$ cat src/rtl/pc_stack_pkg.sv
// pc_stack_pkg -- shared types and constants for the program-counter stack
// and the instruction decoder.
//   PC_W        : program counter width (12 bits, 4 KiB ROM space)
//   NIBBLE_W    : address bus nibble width
//   STACK_DEPTH : number of return-address slots
//   pc_t        : program counter / return address type
// Helpers ptr_inc/ptr_dec step the circular stack pointer modulo STACK_DEPTH.
package pc_stack_pkg;

    localparam int PC_W        = 12;
    localparam int NIBBLE_W    = 4;
    localparam int STACK_DEPTH = 3;

    typedef logic [PC_W-1:0]     pc_t;
    typedef logic [NIBBLE_W-1:0] nibble_t;
    typedef logic [1:0]          ptr_t;

    localparam ptr_t PTR_LAST  = ptr_t'(STACK_DEPTH - 1);
    localparam ptr_t DEPTH_MAX = ptr_t'(STACK_DEPTH);

    function automatic ptr_t ptr_inc(input ptr_t p);
        return (p == PTR_LAST) ? 2'd0 : p + 2'd1;
    endfunction

    function automatic ptr_t ptr_dec(input ptr_t p);
        return (p == 2'd0) ? PTR_LAST : p - 2'd1;
    endfunction

endpackage

$ cat src/rtl/pc_stack_lifo.sv
// pc_stack_lifo -- 3-entry circular return-address LIFO.
// Ports:
//   clk, rstN : clock, async active-low reset
//   push      : write wdata at the pointer, advance pointer, depth +1 (sat 3)
//   pop       : retreat pointer, depth -1 (sat 0); rdata is valid before the edge
//   wdata     : return address to save
//   rdata     : entry at pointer-1, i.e. the top of stack
//   depth     : number of valid entries 0..3
//   err       : sticky overflow/underflow flag, built only when PC_STACK_ERR_EN
//               is defined, otherwise tied to 0
// Overflow silently overwrites the oldest entry and underflow still reads the
// slot below the pointer; the pointer moves regardless of depth so the
// storage behaves as a pure ring.
module pc_stack_lifo
    import pc_stack_pkg::*;
(
    input  logic       clk,
    input  logic       rstN,
    input  logic       push,
    input  logic       pop,
    input  pc_t        wdata,
    output pc_t        rdata,
    output logic [1:0] depth,
    output logic       err
);

    pc_t  entries_q [STACK_DEPTH];
    pc_t  entries_d [STACK_DEPTH];
    ptr_t ptr_q, ptr_d;
    ptr_t depth_q, depth_d;

    always_comb begin
        entries_d = entries_q;
        ptr_d     = ptr_q;
        depth_d   = depth_q;
        if (push) begin
            entries_d[ptr_q] = wdata;
            ptr_d            = ptr_inc(ptr_q);
            if (depth_q != DEPTH_MAX) depth_d = depth_q + 2'd1;
        end else if (pop) begin
            ptr_d = ptr_dec(ptr_q);
            if (depth_q != 2'd0) depth_d = depth_q - 2'd1;
        end
    end

    always_ff @(posedge clk or negedge rstN) begin
        if (!rstN) begin
            for (int i = 0; i < STACK_DEPTH; i++) entries_q[i] <= '0;
            ptr_q   <= '0;
            depth_q <= '0;
        end else begin
            entries_q <= entries_d;
            ptr_q     <= ptr_d;
            depth_q   <= depth_d;
        end
    end

    assign rdata = entries_q[ptr_dec(ptr_q)];
    assign depth = depth_q;

`ifdef PC_STACK_ERR_EN
    logic err_q, err_d;

    always_comb begin
        err_d = err_q
              | (push && (depth_q == DEPTH_MAX))
              | (pop && !push && (depth_q == 2'd0));
    end

    always_ff @(posedge clk or negedge rstN) begin
        if (!rstN) err_q <= 1'b0;
        else       err_q <= err_d;
    end

    assign err = err_q;
`else
    assign err = 1'b0;
`endif

endmodule

$ cat src/rtl/pc_stack.sv
// pc_stack -- program counter with 3-level return stack and address nibble mux.
// Ports:
//   clk, rstN            : clock, async active-low reset
//   a1, a2, a3           : one-hot address-phase strobes
//   pcIncPulse           : increment pc at the end of this cycle
//   commitPulse          : X3 commit; qualifies every control-flow input
//   jumpEn, pageJumpEn   : full 12-bit jump / in-page (low byte) jump
//   pushEn, popEn        : save return address with jump / return
//   jumpAddr             : jump target
//   pc                   : registered program counter
//   addrNibble, addrValid: address bus nibble and its phase-valid flag
//   depth, stackErr      : stack occupancy and sticky error flag
// Build option: define PC_STACK_ERR_EN to build overflow/underflow detection.
module pc_stack
    import pc_stack_pkg::*;
(
    input  logic                clk,
    input  logic                rstN,
    input  logic                a1,
    input  logic                a2,
    input  logic                a3,
    input  logic                pcIncPulse,
    input  logic                commitPulse,
    input  logic                jumpEn,
    input  logic                pageJumpEn,
    input  logic                pushEn,
    input  logic                popEn,
    input  logic [PC_W-1:0]     jumpAddr,
    output logic [PC_W-1:0]     pc,
    output logic [NIBBLE_W-1:0] addrNibble,
    output logic                addrValid,
    output logic [1:0]          depth,
    output logic                stackErr
);

    pc_t  pc_q, pc_d;
    pc_t  stack_rdata;
    logic do_pop, do_push;

    // Pop outranks jump, so a push is only honoured when no pop is committed.
    assign do_pop  = commitPulse & popEn;
    assign do_push = commitPulse & ~popEn & jumpEn & pushEn;

    // Commit wins over a coincident increment. The pushed return address and
    // the page-jump high bits both come from pc_q, which already holds the
    // post-fetch value by X3.
    always_comb begin
        pc_d = pc_q;
        if (commitPulse) begin
            if (popEn)           pc_d = stack_rdata;
            else if (jumpEn)     pc_d = jumpAddr;
            else if (pageJumpEn) pc_d = {pc_q[PC_W-1:8], jumpAddr[7:0]};
        end else if (pcIncPulse) begin
            pc_d = pc_q + pc_t'(1);
        end
    end

    always_ff @(posedge clk or negedge rstN) begin
        if (!rstN) pc_q <= '0;
        else       pc_q <= pc_d;
    end

    always_comb begin
        addrNibble = '0;
        if (a1)      addrNibble = pc_q[3:0];
        else if (a2) addrNibble = pc_q[7:4];
        else if (a3) addrNibble = pc_q[11:8];
    end

    assign addrValid = a1 | a2 | a3;
    assign pc        = pc_q;

    pc_stack_lifo u_lifo (
        .clk   (clk),
        .rstN  (rstN),
        .push  (do_push),
        .pop   (do_pop),
        .wdata (pc_q),
        .rdata (stack_rdata),
        .depth (depth),
        .err   (stackErr)
    );

endmodule

$ cat config.mk
export PLATFORM = ihp-sg13g2
export DESIGN_NAME = pc_stack
export DESIGN_NICKNAME = d
export VERILOG_FILES = /design/src/rtl/pc_stack_pkg.sv /design/src/rtl/pc_stack_lifo.sv /design/src/rtl/pc_stack.sv
export SDC_FILE = /design/constraint.sdc
export NUM_CORES = 1
export LEC_CHECK = 0
export BUFFER_PORTS_ARGS = -buffer_cell sg13g2_buf_4
export CAP_MARGIN = 20
export CORE_MARGIN = 20
export CORE_UTILIZATION = 52
export DETAILED_ROUTE_END_ITERATION = 6
export PLACE_DENSITY_LB_ADDON = 0.2
export SLEW_MARGIN = 20
export SYNTH_ARGS = -nofsm -noshare
export SYNTH_HDL_FRONTEND = slang
export SYNTH_HIERARCHICAL = 1
export SYNTH_SLANG_ARGS = --single-unit
$ cat constraint.sdc
create_clock -name clk -period 4.3 [get_ports clk]
set_clock_uncertainty 0.1 [all_clocks]
set_input_delay 0.645 -clock clk [delete_from_list [all_inputs] [get_ports clk]]
set_output_delay 0.645 -clock clk [all_outputs]
set_load 0.01 [all_outputs]
==> results of run 1 <==
routing by layer:
metal   wire length, µm  share of wire [%]  GRT usage (%)
Metal4              302                3.1              0
Metal3             4610                 47           11.4
Metal2             4980                 50           16.4
Metal5                0                  0              0
placed cells by master (no fill, tap or decap), types with 3 or more instances in the layout:
cell,synthesis,layout
nand2b_1,19,19
nand2_1,13,13
o21ai_1,37,37
buf_1,12,37
buf_4,4,50
mux2_1,57,57
or3_1,3,3
nor2_1,25,25
or2_1,3,3
nand3_1,8,8
nor2b_1,4,4
nor3_1,7,7
nand4_1,4,4
a21oi_1,20,20
a22oi_1,10,10
a21o_1,5,5
inv_1,15,19
dfrbpq_1,52,52
flip-flops by register name, summed over array words and instances, names as in the netlist:
register          cells
u_lifo/depth          2
u_lifo/ptr_q          2
u_lifo/entries_q     36
pc                   12
through the flow:
stage	setup WS [ns]	std cells	power, mW
4_1_cts	2.34	388	1.87
2_1_floorplan	2.48	320	1.48
6_report	2.33	388	1.86
3_3_place_gp	2.18	375	1.68
5_1_grt	2.28	388	1.96
3_5_place_dp	2.15	375	1.69
final cells by class:
type	count	area, µm²
Timing Repair Buffer	78	864
Clock buffer	9	131
Clock inverter	4	21.8
Sequential cell	52	2550
Fill cell	527	3790
Tie cell	1	7.26
Multi-Input combinational cell	229	2650
Inverter	15	81.6
logic make-up (layout without fill, tap and decap cells):
family,count (synthesis),after routing,synth area share (%)
AND/OR/NAND/NOR,97,97,16.0
other,1,1,0.131
AO/OA/AOI/OAI,75,75,13.2
flip-flops,52,52,46.0
multiplexers,57,57,18.7
buffers and inverters,38,106,6.02
worst max-delay path, delay by kind of cell:
kind / cells / cell delay, ns
and+or+nand+nor: 1 / 0.11
buffers and inverters: 3 / 0.29
AOI/OAI and AO/OA: 2 / 0.17
worst max path at each step:
stage,to,slack [ns],startpoint
after detailed placement,u_lifo/entries_q[30],2.15,commitPulse
after floorplan,u_lifo/entries_q[24],2.48,popEn
after global routing,addrNibble[0],2.28,a2
after CTS,addrNibble[2],2.34,a2
after global placement,u_lifo/entries_q[33],2.18,commitPulse
final,addrNibble[0],2.33,a2
power groups by stage:
stage | combinational [mW] | clock (mW) | sequential (mW)
floorplan | 0.436 | 0 | 1.04
global placement | 0.614 | 0 | 1.07
detailed placement | 0.620 | 0 | 1.07
CTS | 0.624 | 0.185 | 1.06
global route | 0.686 | 0.196 | 1.08
finish | 0.622 | 0.182 | 1.05
==> impl_metrics.toml, run 1 <==
[die]
n_tap_cell = 0
rows = 26
die_w_um = 143
io_pins = 43
die-area_um2 = 20500
dieHeight_um = 143
start_util_pct = 54.9
coreArea_um2 = 10100

[routing]
wl_per_cell_um = 25.5
drtIter0Drc = 144
via_per_inst = 6.30
ant_nets = 0
finalWirelength_um = 9890
vias = 2445
drt_pre_antenna_iters = 5
drc_errors = 0

[pwr]
seqPwrFrac_pct = 56.7
internal_power_mw = 1.35
leakage_nw = 273
switching_share_pct = 27.2
cellPowerDensity_nw_per_um2 = 295
switchingPower_uw = 506
vdd_ir_drop_max_mv = 2.54
pwr-share-comb_pct = 33.5
power_frac_clock_pct = 9.8

[timing]
fin_crit_ns = 1.97
min_period_over_period_pct = 45.7
hold_violations = 0
drv_slew = 0
rsz0062_at_grt = "no"
fmax_mhz = 508
whs_ns = 0.221
drv_fanout = 0
finalSetupTns_ns = 0
slew_headroom_pct = 84.6
tightestPinTransition_ns = 0.387
finalSetupViolCount = 0

[final_layout]
diodes = 0
final_util_pct = 62.5
nets = 409
drive_above_1_share_pct = 14.7
stdcell_area_um2 = 6310
area_growth_pct = 13.8

[clock_tree]
clock_latency_ns = 0.22
cts_setup_buffers = 0
numCtsBuffers = 9
path_clk_slew_ns = 0.05
cts-root-buf = "buf_4"
htreeDepth = 3
cts_buffer_depth = 2
cts_resized = 0
clkSinkCount = 52
holdBufCountCts = 0
cts_tree = "done"

[placed_design]
dpl.hpwl_um = 7880
io_buffers = 41
place_area_um2 = 6150
gp_congestion = 0.521

[global_route]
grt_overflow = 0
track_usage_pct = 6.82
grt_max_degree = 9
grt_pass1_wl_um = 15700
antenna_found_initial = 0
grt_pass1_vias = 2517

[hold_path]
hold_path.class = "register to register"
worstHoldEndpoint = "u_lifo/entries_q[20]"
hold_depth = 1
hold_start = "u_lifo/entries_q[20]"

[critical_path]
regToRegEndpoint = "pc[9]"
critPathMaxFanout = 7
worst-setup-path-type = "input pin to primary output"
r2r_slack_ns = 2.58
cpPeakStageDelay_ns = 0.12
required_ns = 3.56
reg2reg_depth = 10
r2r_start = "u_lifo/ptr_q[1]"
cp_common_cell = "buf_4"
arrival_ns = 1.22
worstPathCellList = "buf_4, buf_1, nor3_1, a21oi_1, o21ai_1, buf_4"
start_kind = "input pin"
end_kind = "primary output"
critPathSlowestCell = "buf_4"

[synthesis]
avgSynthCellArea_um2 = 17.3
ys.warnings.count = 4
syn_area_um2 = 5540
yosysUniqueCellTypes = 31
synthTopCellsByArea = "dfrbpq_1 46%, mux2_1 19%, o21ai_1 6.1%"
ys_seq_elements = 52
seq_area_frac_synth_pct = 46.0
synthFlopType = "dfrbpq_1"
yosysTopAreaCell = "dfrbpq_1"
yosysTopAreaCellShare_pct = 46.0
synth_nets = 343
synth_common_cells = "57 x mux2_1, 52 x dfrbpq_1, 37 x o21ai_1, 25 x nor2_1, 20 x a21oi_1"
synth_most_common_cell = "mux2_1"
syn_inst = 320

[status]
status = "completed"

[flow_run]
maxCapViolCount = 0
Note: power is estimated with default switching activity, not from simulation.
==> inputs of run 2 (changes only) <==
Settings changed: ABC_AREA from default to 1, CORE_UTILIZATION 52 to 51.
Clock period 4.3 ns to 1.8 ns, I/O delays scaled along.
==> run 2 against run 1 <==
Register-to-register slack lost 2.2 ns. Clock-buffer cell count is the same. Non-clock buffer count shrank 7. Power grew 89%. Synthesized area shrank 11%. Synthesized cell count grew 4.7%. Via count shrank 0.37%. Final area shrank 8.7%. Critical path depth grew 2. Combinational power grew 26%. Sequential power grew 120%. First-iteration DRC count grew 57%.
==> impl_metrics.toml, run 2 <==
[timing]
finalSetupViolCount = 0
fin_crit_ns = 1.44
min_period_over_period_pct = 79.7
finalSetupTns_ns = 0
tightestPinTransition_ns = 0.251
fmax_mhz = 697
drv_slew = 0
hold_violations = 0
slew_headroom_pct = 90.0
whs_ns = 0.118
rsz0062_at_grt = "no"
drv_fanout = 0

[critical_path]
end_kind = "register"
reg2reg_depth = 8
cpPeakStageDelay_ns = 0.26
worstPathCellList = "inv_2, nor3_2, nand4_1, nor3_2, nand3_1, nand2b_2, nand3_1, a21oi_1"
setup.worst_path.end = "pc[11]"
worst-setup-path-type = "register to register"
crit_family = "simple AND/OR/NAND/NOR gates"
critPathBufInv = 1
start_kind = "register"
critPathSlowestCell = "dfrbpq_1"
arrival_ns = 1.44
required_ns = 1.81
r2r_start = "pc[2]"
critPathLaunch = "pc[2]"
crit_cells = 8
regToRegEndpoint = "pc[11]"
critPathMaxFanout = 4
r2r_slack_ns = 0.36

[pwr]
power_frac_clock_pct = 12.4
pwr-share-comb_pct = 22.3
switchingPower_uw = 847
vdd_ir_drop_max_mv = 7.84
cellPowerDensity_nw_per_um2 = 609
leakage_nw = 254
seqPwrFrac_pct = 65.3
internal_power_mw = 2.66
power_mw = 3.51
switching_share_pct = 24.2

[die]
start_util_pct = 53.3
rows = 25
coreArea_um2 = 9300
die_w_um = 139
dieHeight_um = 139
n_tap_cell = 0
die-area_um2 = 19200
io_pins = 43

[placed_design]
io_buffers = 41
gp_congestion = 0.496
dpl.hpwl_um = 8120

[synthesis]
syn_area_um2 = 4960
avgSynthCellArea_um2 = 14.8
seq_area_frac_synth_pct = 51.4
yosysTopAreaCellShare_pct = 51.4
yosysTopAreaCell = "dfrbpq_1"
yosysUniqueCellTypes = 23
synth_nets = 358
synth_common_cells = "84 x nand2_1, 52 x dfrbpq_1, 39 x o21ai_1, 37 x inv_1, 24 x a21oi_1"
synthFlopType = "dfrbpq_1"
synth_most_common_cell = "nand2_1"
synthTopCellsByArea = "dfrbpq_1 51%, nand2_1 12%, o21ai_1 7.1%"
ys_seq_elements = 52
syn_inst = 335
ys.warnings.count = 4

[clock_tree]
numCtsBuffers = 9
clkSinkCount = 52
cts_buffer_depth = 2
holdBufCountCts = 0
cts_resized = 0
clock_latency_ns = 0.23
htreeDepth = 3
cts_setup_buffers = 0
cts_tree = "done"
path_clk_slew_ns = 0.05
cts-root-buf = "buf_4"

[routing]
via_per_inst = 6.04
drt_pre_antenna_iters = 4
finalWirelength_um = 10100
drtIter0Drc = 226
drc_errors = 0
metal2_length_um = 5590
vias = 2436
wl_per_cell_um = 25.0
ant_nets = 0
wl_metal3_um = 4260
metal4_length_um = 202

[final_layout]
final-seq-area_um2 = 2550
drive_above_1_share_pct = 15.6
area_growth_pct = 16.1
diodes = 0
largest_register_ffs = 36
regMostFlops = "u_lifo/entries_q"
fillers = 484
final_util_pct = 61.9
nets = 424
layout_commonest_cell = "nand2_1"
multi_input_comb_area_um2 = 2010
final_cell_mix = "84 x nand2_1, 52 x dfrbpq_1, 50 x buf_4"

[global_route]
grt_pass1_vias = 2465
grt_util_metal3_pct = 11.1
metal2_usage_pct = 20.0
grt_overflow = 0
grt_pass1_wl_um = 16200
grt_max_degree = 9
metal4_usage_pct = 0
track_usage_pct = 7.48
globalRoute.busiestLayer = "Metal2"
antenna_found_initial = 0

[flow_run]
maxCapViolCount = 0

[status]
status = "completed"

[hold_path]
hold_path.class = "input pin to asynchronous set/reset pin"
run 2: cell types whose count changed after synthesis, moves of 6 or more:
cell      before  now
nor3_1         7    0
mux2_1        57    0
buf_1         12    6
a221oi_1       2   13
nor2_1        25   14
nand2b_1      19    0
nand2_1       13   84
nor2b_1        4   14
inv_1         15   37
run 2: final cells by class:
cell class	count	share of cell area, %
tie	1	0.126
inverter	40	3.88
clock buffer	9	2.27
timing repair buffer	71	14.1
clock inverter	4	0.378
multi-input combinational	226	35.0
sequential	52	44.3
run 2: metal layers:
metal	up-vias	part of all wire [%]
Metal1	1287	-
Metal5	-	0
Metal2	1109	56
Metal3	40	42
Metal4	0	2.0
run 2: cells by family after synthesis:
logic type,after synthesis,share of synthesized area (%)
buf+inv,56,7.87
other cells,1,0.146
simple gates,136,22.1
flops,52,51.4
compound gates,90,18.5
run 2: power by group through the flow:
stage / clock, mW / combinational [mW] / sequential [mW]
after floorplan: 0 / 0.487 / 2.27
final: 0.436 / 0.782 / 2.29
after global routing: 0.491 / 0.889 / 2.32
after global placement: 0 / 0.768 / 2.30
after CTS: 0.447 / 0.787 / 2.29
after detailed placement: 0 / 0.781 / 2.31
run 2: how the worst min path moves through the flow:
stage	to	slack [ns]	startpoint	depth (start not counted)
finish	pc[6]	0.12	rstN	1
CTS	pc[6]	0.11	rstN	1
global route	pc[6]	0.09	rstN	1
detailed placement	u_lifo/entries_q[19]	0.18	u_lifo/entries_q[19]	2
floorplan	u_lifo/entries_q[15]	0.17	u_lifo/entries_q[15]	2
global placement	u_lifo/entries_q[22]	0.18	u_lifo/entries_q[22]	2
run 2: stage by stage:
stage / worst slack (ns) / instance area [µm²] / instances
floorplan: 0.460 / 4960 / 335
global placement: 0.341 / 5600 / 390
detailed placement: 0.295 / 5600 / 390
CTS: 0.393 / 5760 / 403
global route: 0.249 / 5760 / 403
finish: 0.365 / 5760 / 403
run 2: worst reg2reg max path, delay by kind of cell, from the launching register on:
kind,cells,stage delay (ns)
AND/OR/NAND/NOR,6,0.80
flip-flops,1,0.26
buffers and inverters,1,0.09
AO/OA/AOI/OAI,1,0.07
==> inputs of run 3 (changes only) <==
Settings changed: ABC_AREA 1 to 0, CORE_UTILIZATION 51 to 52.
Clock period 1.8 ns to 1.5 ns, I/O delays scaled along.
==> run 3 against run 2 <==
Non-clock buffer count increased by 22. Combinational power increased by 150%. Fmax increased by 1.9%. Critical path depth decreased by 2. Sequential power increased by 30%. Core utilization increased by 2.4 points. Flip-flop and latch count unchanged. Register-to-register slack got worse by 0.27 ns. First-iteration DRC count decreased by 31%. Final cell count unchanged. Clock-buffer cell count unchanged. Via count increased by 5.1%. Largest cell class is now multi-input combinational cells.
==> impl_metrics.toml, run 3 (same netlist as run 1, synthesis figures left out) <==
[timing]
whs_ns = 0.110
finalSetupTns_ns = 0
drv_fanout = 0
tightestPinTransition_ns = 0.269
fin_crit_ns = 1.41
min_period_over_period_pct = 93.9
hold_violations = 0
rsz0062_at_grt = "no"
fmax_mhz = 710
setup_slack_ns = 0.0921
finalSetupViolCount = 0
drv_slew = 0
slew_headroom_pct = 89.3

[placed_design]
gp_congestion = 0.526
dpl.hpwl_um = 8350
io_buffers = 41
place_area_um2 = 6340
post-place-ws_ns = 0.00593
dp.cells = 390

[final_layout]
stdcell_area_um2 = 6500
final_util_pct = 64.3
final_cell_mix = "57 x mux2_1, 53 x buf_4, 51 x dfrbpq_1"
area_growth_pct = 17.2
layoutNonFillerInstCount = 403
nets = 424
drive_above_1_share_pct = 16.9
layout_commonest_cell = "mux2_1"
largest_register_ffs = 36
regMostFlops = "u_lifo/entries_q"
diodes = 0

[global_route]
track_usage_pct = 7.58
grt_overflow = 0
grt_max_degree = 9
grt_pass1_wl_um = 17300
antenna_found_initial = 0
grt_pass1_vias = 2715

[clock_tree]
cts_buffer_depth = 2
path_clk_slew_ns = 0.05
holdBufCountCts = 0
clkSinkCount = 52
clock_latency_ns = 0.24
cts-root-buf = "buf_4"
numCtsBuffers = 9
htreeDepth = 3
cts_tree = "done"

[pwr]
vdd_ir_drop_max_mv = 9.01
cellPowerDensity_nw_per_um2 = 838
power_mw = 5.44
leakage_nw = 265

[critical_path]
arrival_ns = 1.43
worst-setup-path-type = "register to register"
critPathMaxFanout = 8
start_kind = "register"
end_kind = "register"
required_ns = 1.52

[routing]
drc_errors = 0
wl_per_cell_um = 26.3
vias = 2560
via_per_inst = 6.35
ant_nets = 0
drt_pre_antenna_iters = 4
finalWirelength_um = 10600
drtIter0Drc = 157

[die]
io_pins = 43
n_tap_cell = 0
start_util_pct = 54.9
coreArea_um2 = 10100
rows = 26
die_w_um = 143
dieHeight_um = 143
die-area_um2 = 20500

[hold_path]
hold_path.class = "input pin to asynchronous set/reset pin"

[flow_run]
maxCapViolCount = 0

[status]
status = "completed"
-- run 3: cell count changes in the layout (fill, tap and decap cells not counted), sizes merged, moves of 4 or more --
cell    delta
nor3       +6
a21o       +4
inv       -25
nand2b    +18
buf       +22
nand2     -74
mux2      +57
nor2       +9
nor2b      -8
a21oi      -4
nand3      -4
a221oi    -11
-- run 3: report_power, final --
group	total [mW]	switching, mW	internal [mW]
logic	1.93	0.907	1.02
clock network	0.529	0.299	0.229
registers	2.98	0.300	2.68
-- run 3: final timing paths --
kind / startpoint / to / slack (ns) / cells past startpoint
max in group asynchronous: rstN / u_lifo/entries_q[8] / 0.75 / 3
worst min register to register: u_lifo/entries_q[23] / u_lifo/entries_q[23] / 0.22 / 1
worst max register to register: u_lifo/ptr_q[1] / u_lifo/entries_q[30] / 0.09 / 6
worst min-delay path: rstN / u_lifo/entries_q[24] / 0.11 / 1
worst max-delay path: u_lifo/ptr_q[1] / u_lifo/entries_q[30] / 0.09 / 6
min in group clk: pcIncPulse / pc[0] / 0.14 / 3
-- run 3: layer usage --
| layer | track usage (%) | vias up | wire, µm |
|---|---|---|---|
| Metal5 | 0 | - | 0 |
| Metal4 | 0 | 0 | 264 |
| Metal3 | 12.3 | 56 | 4840 |
| Metal2 | 18.7 | 1172 | 5510 |
| Metal1 | - | 1332 | - |
-- run 3: repair_timing --
item | 4_1_cts | 5_1_grt
setup endpoints to repair | 0 | 1
setup buffers | 0 | 0
endpoints found under the hold margin | 0 | 0
gates resized for setup | 0 | 2
-- run 3: layout make-up --
class                      count  area [µm²]
clock buffer                   9         131
clock inverter                 4        21.8
fill                         516        3600
inverter                      15        83.5
multi-input combinational    229        2650
sequential                    52        2550
tie                            1        7.26
timing repair buffer          93        1050
-- run 3: worst max-delay path, stage by stage, from the launching register on --
cell and delay [ns]:
dfrbpq_1 0.23, buf_1 0.17, buf_1 0.16, nor2b_2 0.11
nor2b_2 0.22, buf_8 0.14, mux2_1 0.15
